--- src/rtl/quantum_scheduler.sv ---
// Round-robin process scheduler: tracks ready slots, counts the time quantum in retired
// instructions and sequences context save/restore with the PC and register file.
module quantum_scheduler #(
    parameter int NPROC           = 8,
    parameter int PID_W           = 3,
    parameter int QUANTUM_W       = 16,
    parameter int DEFAULT_QUANTUM = 1000
) (
    input  logic                 clk,
    input  logic                 reset,
    input  logic                 enable,
    input  logic [QUANTUM_W-1:0] quantum_val,
    input  logic                 instr_retired,
    input  logic                 proc_create,
    input  logic [PID_W-1:0]     create_pid,
    input  logic                 proc_kill,
    input  logic                 yield,
    input  logic                 save_done,
    input  logic                 restore_done,
    output logic [NPROC-1:0]     ready_mask,
    output logic [PID_W-1:0]     cur_pid,
    output logic                 cur_valid,
    output logic [PID_W-1:0]     next_pid,
    output logic                 ctx_save,
    output logic                 ctx_restore,
    output logic                 return_os
);

    typedef enum logic [2:0] {
        S_IDLE,
        S_PICK,
        S_RESTORE,
        S_RUN,
        S_SAVE
    } state_t;

    state_t               r_state;
    state_t               w_state_nxt;
    logic [NPROC-1:0]     r_ready;
    logic [NPROC-1:0]     w_ready_nxt;
    logic [PID_W-1:0]     r_cur_pid;
    logic [PID_W-1:0]     r_next_pid;
    logic [QUANTUM_W-1:0] r_cnt;
    logic                 r_save_to_idle;

    logic                 w_hit;
    logic [PID_W-1:0]     w_hit_pid;
    logic [PID_W-1:0]     w_idx;
    logic [NPROC-1:0]     w_cur_onehot;
    logic                 w_only_self;
    logic                 w_expire;
    logic                 w_rotate;
    logic [QUANTUM_W-1:0] w_load_val;

    assign w_cur_onehot = {{(NPROC-1){1'b0}}, 1'b1} << r_cur_pid;
    assign w_only_self  = (r_ready == w_cur_onehot);
    assign w_expire     = instr_retired && (r_cnt == QUANTUM_W'(1));
    assign w_rotate     = w_expire || yield;
    assign w_load_val   = (quantum_val == '0) ? QUANTUM_W'(DEFAULT_QUANTUM) : quantum_val;

    // Offsets 1..NPROC from cur_pid; offset NPROC wraps to cur_pid itself, checked last.
    always_comb begin
        w_hit     = 1'b0;
        w_hit_pid = '0;
        w_idx     = '0;
        for (int unsigned i = 1; i <= NPROC; i++) begin
            w_idx = r_cur_pid + PID_W'(i);
            if (!w_hit && r_ready[w_idx]) begin
                w_hit     = 1'b1;
                w_hit_pid = w_idx;
            end
        end
    end

    always_comb begin
        w_ready_nxt = r_ready;
        if (r_state == S_RUN && proc_kill)
            w_ready_nxt[r_cur_pid] = 1'b0;
        if (proc_create)
            w_ready_nxt[create_pid] = 1'b1;
    end

    always_ff @(posedge clk or negedge reset) begin
        if (!reset)
            r_state <= S_IDLE;
        else
            r_state <= w_state_nxt;
    end

    always_comb begin
        w_state_nxt = r_state;
        case (r_state)
            S_IDLE:    if (enable && r_ready != '0) w_state_nxt = S_PICK;
            S_PICK:    w_state_nxt = w_hit ? S_RESTORE : S_IDLE;
            S_RESTORE: if (restore_done) w_state_nxt = S_RUN;
            S_RUN: begin
                if (proc_kill)
                    w_state_nxt = S_PICK;
                else if (!enable)
                    w_state_nxt = S_SAVE;
                else if (w_rotate && !w_only_self)
                    w_state_nxt = S_SAVE;
            end
            S_SAVE:    if (save_done) w_state_nxt = r_save_to_idle ? S_IDLE : S_PICK;
            default:   w_state_nxt = S_IDLE;
        endcase
    end

    always_comb begin
        cur_valid   = (r_state == S_RUN);
        ctx_save    = (r_state == S_SAVE);
        ctx_restore = (r_state == S_RESTORE);
        return_os   = (r_state == S_PICK) && !w_hit;
    end

    assign ready_mask = r_ready;
    assign cur_pid    = r_cur_pid;
    assign next_pid   = r_next_pid;

    always_ff @(posedge clk or negedge reset) begin
        if (!reset) begin
            r_ready        <= '0;
            r_cur_pid      <= '0;
            r_next_pid     <= '0;
            r_cnt          <= '0;
            r_save_to_idle <= 1'b0;
        end else begin
            r_ready <= w_ready_nxt;
            case (r_state)
                S_PICK: begin
                    if (w_hit)
                        r_next_pid <= w_hit_pid;
                end
                S_RESTORE: begin
                    if (restore_done) begin
                        r_cur_pid <= r_next_pid;
                        r_cnt     <= w_load_val;
                    end
                end
                S_RUN: begin
                    r_save_to_idle <= !enable;
                    // The counter holds at 1 rather than wrapping; expiry is decided on 1.
                    if (!proc_kill && enable) begin
                        if (w_rotate && w_only_self)
                            r_cnt <= w_load_val;
                        else if (instr_retired && r_cnt > QUANTUM_W'(1))
                            r_cnt <= r_cnt - QUANTUM_W'(1);
                    end
                end
                default: ;
            endcase
        end
    end

endmodule
--- config.mk ---
export PLATFORM = ihp-sg13g2
export DESIGN_NAME = quantum_scheduler
export DESIGN_NICKNAME = d
export VERILOG_FILES = /design/src/rtl/quantum_scheduler.sv
export SDC_FILE = /design/constraint.sdc
export NUM_CORES = 1
export LEC_CHECK = 0
export ABC_AREA = 1
export BUFFER_PORTS_ARGS = -buffer_cell sg13g2_buf_2
export CAP_MARGIN = 20
export CORE_MARGIN = 20
export CORE_UTILIZATION = 35
export CTS_CLUSTER_DIAMETER = 80
export DETAILED_ROUTE_END_ITERATION = 10
export PLACE_DENSITY_LB_ADDON = 0.05
export SYNTH_ARGS = -nofsm -noshare
export SYNTH_HDL_FRONTEND = slang
export SYNTH_SLANG_ARGS = --single-unit
--- constraint.sdc ---
create_clock -name clk -period 2.5 [get_ports clk]
set_input_delay 0.5 -clock clk [delete_from_list [all_inputs] [get_ports clk]]
set_output_delay 0.5 -clock clk [all_outputs]
set_load 0.05 [all_outputs]
# --- Word-level counts from Yosys, hierarchy flattened ---
# Index checks and enable logic that the tools add are counted.
word_totals:
  reg_bits: 34
  output_inout_bits: 18
  inputBits: 28
  wordCells: 132
op_classes:
  n_lt_le_gt_ge: 12
  bitwise: 3
  muxes: 53
  n_reduce_logical: 37
  shifts: 1
  eq_ne: 12
  addsub: 8
op_table:
  columns: ["operator", "n"]
  rows:
  - ["16-bit two-way mux", 5]
  - ["3-bit two-way mux", 14]
  - ["3-bit by 4-bit less-than comparator with 1-bit output, second input constant", 9]
  - ["16-bit case mux with 2 select lines", 1]
  - ["1-bit binary-select mux with 3-bit select", 8]
  - ["1-bit two-way mux", 19]
  - ["1-bit logical AND", 17]
  - ["16-bit by 1-bit equality test with 1-bit output, second input constant", 1]
  - ["16-bit by 1-bit > comparator with 1-bit output, second input constant", 1]
  - ["16-bit zero test", 1]
  - ["8-bit two-way mux", 2]
  - ["16-bit by 1-bit subtractor with 16-bit output, second input constant", 1]
  - ["3-bit case mux with 5 select lines", 1]
  - ["3-bit adder, second input constant", 4]
  - ["1-bit zero test", 11]
  - ["8-bit bitwise AND", 1]
  - ["8-bit equality test", 1]
  - ["8-bit NOT", 1]
  - ["8-bit bitwise OR", 1]
  - ["4-bit AND reduction", 2]
  - ["8-bit nonzero test", 1]
  - ["1-bit by 3-bit << shifter with 8-bit output, first input constant", 1]
  - ["3-bit by 2-bit adder with 3-bit output, second input constant", 2]
  - ["1-bit demux with 3-bit select", 2]
  - ["other kinds (14)", 19]

# --- Logic depth before layout (Yosys ltp) ---
# Gate-level depths: netlist of run 1.
depth:
  depth_word: 27
  depth_mapped: 16
  depth_no_buf: 15

# --- Worst setup path after synthesis of run 1 ---
# No wires, ideal clock.
synth_timing:
  path_type: "flip-flop to output port"
  start: "register r_cur_pid[0], in the netlist cur_pid[0]"
  end: "output return_os"
  required_ns: 2.000
  path_slack_ns: 0.340
  arrival_time_ns: 1.660
  path_stages_with_launch: 13
  path_buffers: 2
  path_cell_list: "dfrbpq_1 > buf_8 > buf_2 > nand2_1 > nand2_1 > nand2_1 > nand3_1 > nand2_1 > nor2_2 > nand3_1 > nor2b_1 > nand3_1 > nor2b_1"
synth_via:
  elab_chain_len: 27
  word_cells_on_any_way: 47
  classes_between: "7 x add/sub; 24 x mux; 16 x reduce/logical"
synth_lines:
  columns: ["item", "line_no", "source"]
  rows:
  - ["start: declaration", "41", "logic [PID_W-1:0] r_cur_pid;"]
  - ["start signal: assignment", "136", "r_cur_pid <= r_next_pid;"]
  - ["3-bit by 1-bit adder with 3-bit output", "67", "w_idx = r_cur_pid + PID_W'(i);"]
  - ["1-bit binary-select mux with 3-bit select", "68", "if (!w_hit && r_ready[w_idx]) begin"]
  - ["1-bit two-way mux (not written as such)", "68", null]
  - ["1-bit two-way mux", "68", null]
  - ["1-bit zero test", "68", null]
  - ["1-bit logical AND", "68", null]
  - ["1-bit two-way mux", "68", null]
  - ["1-bit zero test", "68", null]
  - ["[11 not listed]", null, null]
  - ["1-bit zero test", "68", null]
  - ["1-bit logical AND", "68", null]
  - ["1-bit two-way mux", "68", null]
  - ["1-bit zero test", "68", null]
  - ["1-bit logical AND", "68", null]
  - ["1-bit two-way mux *", "68", null]
  - ["1-bit zero test *", "113", "return_os = (r_state == S_PICK) && !w_hit;"]
  - ["1-bit logical AND *", "113", null]
  - ["end: declaration", "26", "output logic return_os"]
# Mark *: on every way between the ends. The rest lies on a longest branch, timed or not. The select of a mux whose other input is x is not followed.

# --- Worst setup path after layout of run 1 ---
layout_timing:
  start: "register r_cur_pid[2], in the netlist cur_pid[2]"
  end: "output return_os"
# Same word-level chain as after synthesis.

==> impl_results.md, run 1 <==
* Num CTS Buffers at 9
* TritonRoute pass-1 iters at 4
* Worst VDD drop at 0.0276 V
* Power per cell area at 568 mW/mm²
* Die X at 158 µm
* Final Hold Fails at 0
* Mapped Nets at 444
* Critical Path AT at 1.83 ns
* Synth top area share at 34.3%
* Outcome: finished, final reports clean
* Min cycle time layout at 2.33 ns
* Reg-to-Reg Start: cur_pid[2]
* Post-detail-place hpwl at 9020 µm
* R2r worst-path depth at 12
* Startpoint Class: flop
* Clk_skew at 0.00485 ns
* Setup violators final at 0
* ANT nets after route at 0
* Post-route setup slack at 0.174 ns
* Metal2 GRT Util at 16.2%
* Chip height at 158 µm
* Initial Util at 36.4%
* RePlAce Congestion at 0.512
* LEAKAGE at 502 nW
* DR vias at 2845
* Wire per inst at 22.5 µm
* Critical path class: reg -> out
* Core Region at 0.0133 mm²
* Worst-Skew Late Latency at 0.23 ns
* Synth area leaders: dfrbpq_1 34%, nand2_1 17%, o21ai_1 9.0%
* Number of remaining DRC errors at 0
* Total wire length at 11000 µm
* Worst slew pin tran at 0.410 ns
* Final Cycle Share at 93.0%
* Setup slack, reg-to-reg at 0.42 ns
* Vias per cell at 5.84
* Commonest non-fill, non-tap cell in the layout: nand2_1
* Hold Crit Depth at 2
* Hold_sp: r_cnt[13]
* Congestion Overflow GR at 0
* Max Root-Sink Buffers at 2
* Clock Sink Count at 34
* Cell area after synthesis at 0.00486 mm²
* I/O pin total at 46
* Busiest layer in global routing: Metal2
* Antenna diodes at 0
* Total Neg Setup Slack at 0 ns
* Count of different cell masters after synthesis at 28
* Metal4 wire len at 282 µm
* CTS clk-pin slew, worst paths at 0.04 ns
* Yosys top cell by area: dfrbpq_1
* 1st-iter DRT viols at 112
* Slew Limit Fails at 0
* Max-fanout violation count at 0
* R2R Path End: r_cnt[4]
* Max cap viols at 0
* PortBufs at 45
* Seq/Total Area, Yosys at 34.3%
* Vias in the first global route at 2831
* RSZ-0062 raised after global routing: false
* Slew Limit Headroom at 83.7%
* Mean area per synthesized cell at 11.7 µm²
* WHS Endpoint: r_cnt[13]
* Root buffer cell: buf_4
* TAP cells at 0
* Crit path required time at 2.00 ns
* Worst hold path type: reg -> reg
* Design Power at 0.00310 W
* Post-Route Utilization at 40.9%
* Pin count of the biggest net entering global routing at 9
* Initial antenna violation count at 0
* # H-tree levels at 3
* Flops & latches, synth at 34
* Area added between synthesis and finish at 12.4%
* First-pass GRT wire length at 17300 µm
* Row count at 30
* Metal4 usage at 0%
* Final #Nets at 511
* Mapped Cells at 416
* CTS tree: done
* Critical Path Sink Type: primary output
* Fmax at 430 MHz
* Metal3 WL at 4730 µm
* Yosys Warn Count at 1
* DRT Metal2 WL at 5960 µm
* Place WS at 0.343 ns
* CP Max Fanout at 8
* Most frequent cells in the layout: 114 x nand2_1, 59 x inv_1, 48 x o21ai_1
* Worst Setup SP: cur_pid[2]
* Die area at 0.0249 mm²
* Grt Metal3 use at 9.45%
* Share of cells above drive strength 1 at 15.6%
* Total global-route track usage at 6.22%
-- timing repair --
action                                  in CTS  in global routing
resized for setup                            0                  6
setup buffers                                0                  2
endpoints found under the setup margin       0                  1
hold endpoints to repair                     0                  0
hold buffers                                 0                  0
-- metrics by stage --
stage	std cells	hold slack (ns)	area, µm²
2_1_floorplan	416	0.266	4860
3_3_place_gp	470	0.277	5260
3_5_place_dp	470	0.284	5260
4_1_cts	485	0.297	5430
5_1_grt	487	0.310	5460
6_report	487	0.292	5460
-- synth_stat cells, drive strengths merged --
| cell | count |
|---|---|
| nand3 | 45 |
| dfrbpq | 34 |
| nand2b | 14 |
| nor2 | 39 |
| nor4 | 5 |
| xnor2 | 7 |
| and2 | 2 |
| nor2b | 3 |
| a21o | 1 |
| o21ai | 48 |
| a21oi | 14 |
| and3 | 2 |
| nand2 | 121 |
| buf | 8 |
| nand3b | 3 |
| nor3 | 8 |
| nand4 | 6 |
| a22oi | 2 |
| inv | 54 |
-- sequential cells by signal, indices dropped and copies added, names as in the netlist --
signal,flops
r_cnt,16
ready_mask,8
cur_pid,3
next_pid,3
r_state,3
r_save_to_idle,1
-- cell families after synthesis --
family,share of synthesized area (%)
compound gates,12.4
xor+xnor,2.09
buf+inv,8.81
flops,34.3
simple gates,42.4
-- layout make-up --
cell class / instances / area, µm²
fill: 913 / 7880
clock inverter: 6 / 32.7
inverter: 54 / 299
timing repair buffer: 64 / 557
sequential: 34 / 1670
multi-input combinational: 320 / 2770
clock buffer: 9 / 131
-- worst max-delay path by stage --
stage / to / slack [ns] / depth (start not counted)
5_1_grt: return_os / 0.02 / 10
6_report: return_os / 0.17 / 10
4_1_cts: return_os / 0.09 / 12
2_1_floorplan: return_os / 0.34 / 12
3_5_place_dp: return_os / 0.34 / 12
3_3_place_gp: return_os / 0.33 / 12
-- metal layers --
| metal | up-vias | share of wire (%) |
|---|---|---|
| Metal5 | - | 0 |
| Metal4 | 0 | 2.6 |
| Metal3 | 53 | 43 |
| Metal2 | 1274 | 54 |
| Metal1 | 1518 | - |
-- report_power, final --
part	internal (W)	switching, W	total, W
clock	0.000139	0.000143	0.000283
combinational	0.000550	0.00107	0.00161
sequential	0.00106	0.000143	0.00120
total	0.00175	0.00135	0.00310
-- worst max-delay path: stages (launching register included) --
cell	delay, ns
dfrbpq_1	0.29
inv_1	0.16
buf_2	0.15
xnor2_1	0.15
nor2_1	0.09
a21oi_1	0.12
nand3_1	0.14
nor2b_2	0.09
nand3_1	0.16
nor2b_1	0.09
buf_4	0.14
Power figures use the tool's default switching activity.
==> run 2: changes to the inputs <==
==> constraint.sdc (replaced) <==
create_clock -name clk -period 1.9 [get_ports clk]
set_input_delay 0.38 -clock clk [delete_from_list [all_inputs] [get_ports clk]]
set_output_delay 0.38 -clock clk [all_outputs]
set_load 0.05 [all_outputs]
==> run 2 against run 1 <==
  * The run now ends with negative setup slack unresolved
  * Combinational power increased by 61%
  * Non-clock buffer count rose by 53
  * Wire length increased by 6.6%
  * Die area unchanged
  * First-iteration DRC count grew 40%
  * Register-to-register slack got worse by 0.26 ns
  * Clock skew increased by 0.0036 ns
  * Sequential power increased by 33%
  * Via count rose by 8.0%
  * Worst setup slack lost 0.24 ns
  * Critical endpoint unchanged
  * Largest cell class unchanged
==> impl_results.md, run 2 (same netlist as run 1, synthesis figures left out) <==
* RSZ-0062 raised after global routing: true
* Clk_skew at 0.00843 ns (+0.00358 ns)
* Vias per cell at 5.69 (-2.6%)
* Antenna diodes at 0 (unchanged)
* Core Region at 0.0133 mm² (unchanged)
* Total global-route track usage at 6.49% (+0.27 points)
* ANT nets after route at 0 (unchanged)
* Fill cell count at 880 (-3.6%)
* Wire per inst at 21.7 µm (-3.9%)
* WHS Endpoint: r_cnt[15]
* Post-detail-place hpwl at 9230 µm (+2.4%)
* Row count at 30 (unchanged)
* I/O pin total at 46 (unchanged)
* Post-Route Utilization at 45.4% (+4.4 points)
* Root buffer cell: buf_4
* R2R Path End: next_pid[2]
* Place WS at 0.0496 ns (-0.293 ns)
* R2r worst-path depth at 18 (+6)
* Failing checks: negative setup slack
* LEAKAGE at 475 nW (-5.4%)
* Hold Crit Depth at 2 (unchanged)
* PortBufs at 45 (unchanged)
* Critical Path Sink Type: primary output
* Max-fanout violation count at 0 (unchanged)
* Worst hold path type: reg -> reg
* TritonRoute pass-1 iters at 4 (unchanged)
* Slew Limit Fails at 0 (unchanged)
* Outcome: complete, but fails checks
* 1st-iter DRT viols at 157 (+40%)
* Die X at 158 µm (unchanged)
* TAP cells at 0 (unchanged)
* # H-tree levels at 3 (unchanged)
* Critical Path AT at 1.59 ns (-0.24 ns)
* Worst slew pin tran at 0.227 ns (-0.182 ns)
* Startpoint Class: flop
* Largest register by flop count: r_cnt
* Power per cell area at 753 mW/mm² (+33%)
* Chip height at 158 µm (unchanged)
* Num CTS Buffers at 9 (unchanged)
* Final #Nets at 564 (+10%)
* Cts-stage hold buffer count at 0 (unchanged)
* Die area at 0.0249 mm² (unchanged)
* Max reg flops at 16 (unchanged)
* Critical path class: reg -> out
* Reg-to-Reg Start: cur_pid[0]
* Crit path required time at 1.52 ns (-0.48 ns)
* Total wire length at 11700 µm (+6.6%)
* Share of cells above drive strength 1 at 20.4% (+4.8 points)
* Worst-Skew Late Latency at 0.23 ns (about the same)
* Hold_sp: r_cnt[15]
* CTS tree: done
* Congestion Overflow GR at 0 (unchanged)
* Setup violators final at 1 (+1)
* Fmax at 508 MHz
* RePlAce Congestion at 0.511 (-0.20%)
* Max Root-Sink Buffers at 2 (unchanged)
* Final Hold Fails at 0 (unchanged)
* Area added between synthesis and finish at 24.5%
* DR vias at 3073 (+8.0%)
* Commonest non-fill, non-tap cell in the layout: nand2_1
* Slew Limit Headroom at 90.9% (+7.3 points)
* Post-route setup slack at -0.0697 ns (-0.244 ns)
* Final Cycle Share at 104%
* Initial Util at 36.4% (unchanged)
* Most frequent cells in the layout: 103 x nand2_1, 58 x inv_1, 57 x buf_1
* Worst VDD drop at 0.0227 V (-18%)
* CP Max Fanout at 6 (-2)
* Number of remaining DRC errors at 0 (unchanged)
* Pin count of the biggest net entering global routing at 9 (unchanged)
* CTS clk-pin slew, worst paths at 0.04 ns (about the same)
* Vias in the first global route at 3051 (+7.8%)
* Setup slack, reg-to-reg at 0.16 ns (-0.26 ns)
* First-pass GRT wire length at 18200 µm (+5.0%)
* Clock Sink Count at 34 (unchanged)
* Total Neg Setup Slack at -0.0697 ns (-0.0697 ns)
* Min cycle time layout at 1.97 ns
* Initial antenna violation count at 0 (unchanged)
* Max cap viols at 0 (unchanged)
[run 2: how the worst max path moves through the flow]
stage,start,endpoint,slack [ns],cells after the start
global route,cur_pid[0],return_os,-0.21,10
global placement,cur_pid[0],return_os,0.05,10
CTS,cur_pid[0],return_os,-0.05,10
floorplan,cur_pid[2],return_os,0.05,11
finish,cur_pid[0],return_os,-0.07,12
detailed placement,cur_pid[0],return_os,0.05,12
[run 2: area by class of cell]
class / instances / area [µm²] / share of cell area (%)
sequential: 34 / 1670 / 27.6
clock buffer: 9 / 131 / 2.16
multi-input combinational: 320 / 2840 / 47.0
clock inverter: 6 / 32.7 / 0.540
timing repair buffer: 117 / 1060 / 17.5
inverter: 54 / 308 / 5.10
[run 2: routing by layer]
layer	share of wire, %	GRT usage, %	up-vias	routed length [µm]
Metal3	42	10.1	57	4950
Metal1	-	-	1632	-
Metal4	2.9	0	0	338
Metal5	0	0	-	0
Metal2	55	16.6	1384	6420
[run 2: repair_timing]
action | 4_1_cts | 5_1_grt
gates resized for setup | 19 | 18
pin swaps | 7 | 18
setup buffers | 25 | 27
endpoints found under the hold margin | 0 | 0
setup endpoints to repair | 1 | 19
[run 2: per-stage QoR]
step                      total power [W]  hold WS [ns]  area [µm²]  cells
after detailed placement          0.00378         0.280        5420    488
after CTS                         0.00439         0.292        5870    528
after floorplan                   0.00319         0.266        4870    416
after global placement            0.00379         0.278        5420    488
after global routing              0.00491         0.300        6050    540
final                             0.00456         0.290        6050    540
[run 2: report_power, final]
group / switching (W) / internal [W] / total (W)
sequential: 0.000193 / 0.00140 / 0.00159
clock: 0.000187 / 0.000183 / 0.000370
combinational: 0.00156 / 0.00104 / 0.00260
total: 0.00194 / 0.00262 / 0.00456
[run 2: critical path: stages, from the launching register on]
cell,delay (ns)
dfrbpq_2,0.25
buf_2,0.11
buf_8,0.07
nand2_2,0.07
xnor2_1,0.12
nand3_1,0.08
nand2_2,0.06
nor2_2,0.06
nand3_1,0.12
nor2b_2,0.09
nand3_1,0.12
nor2b_2,0.09
buf_8,0.10
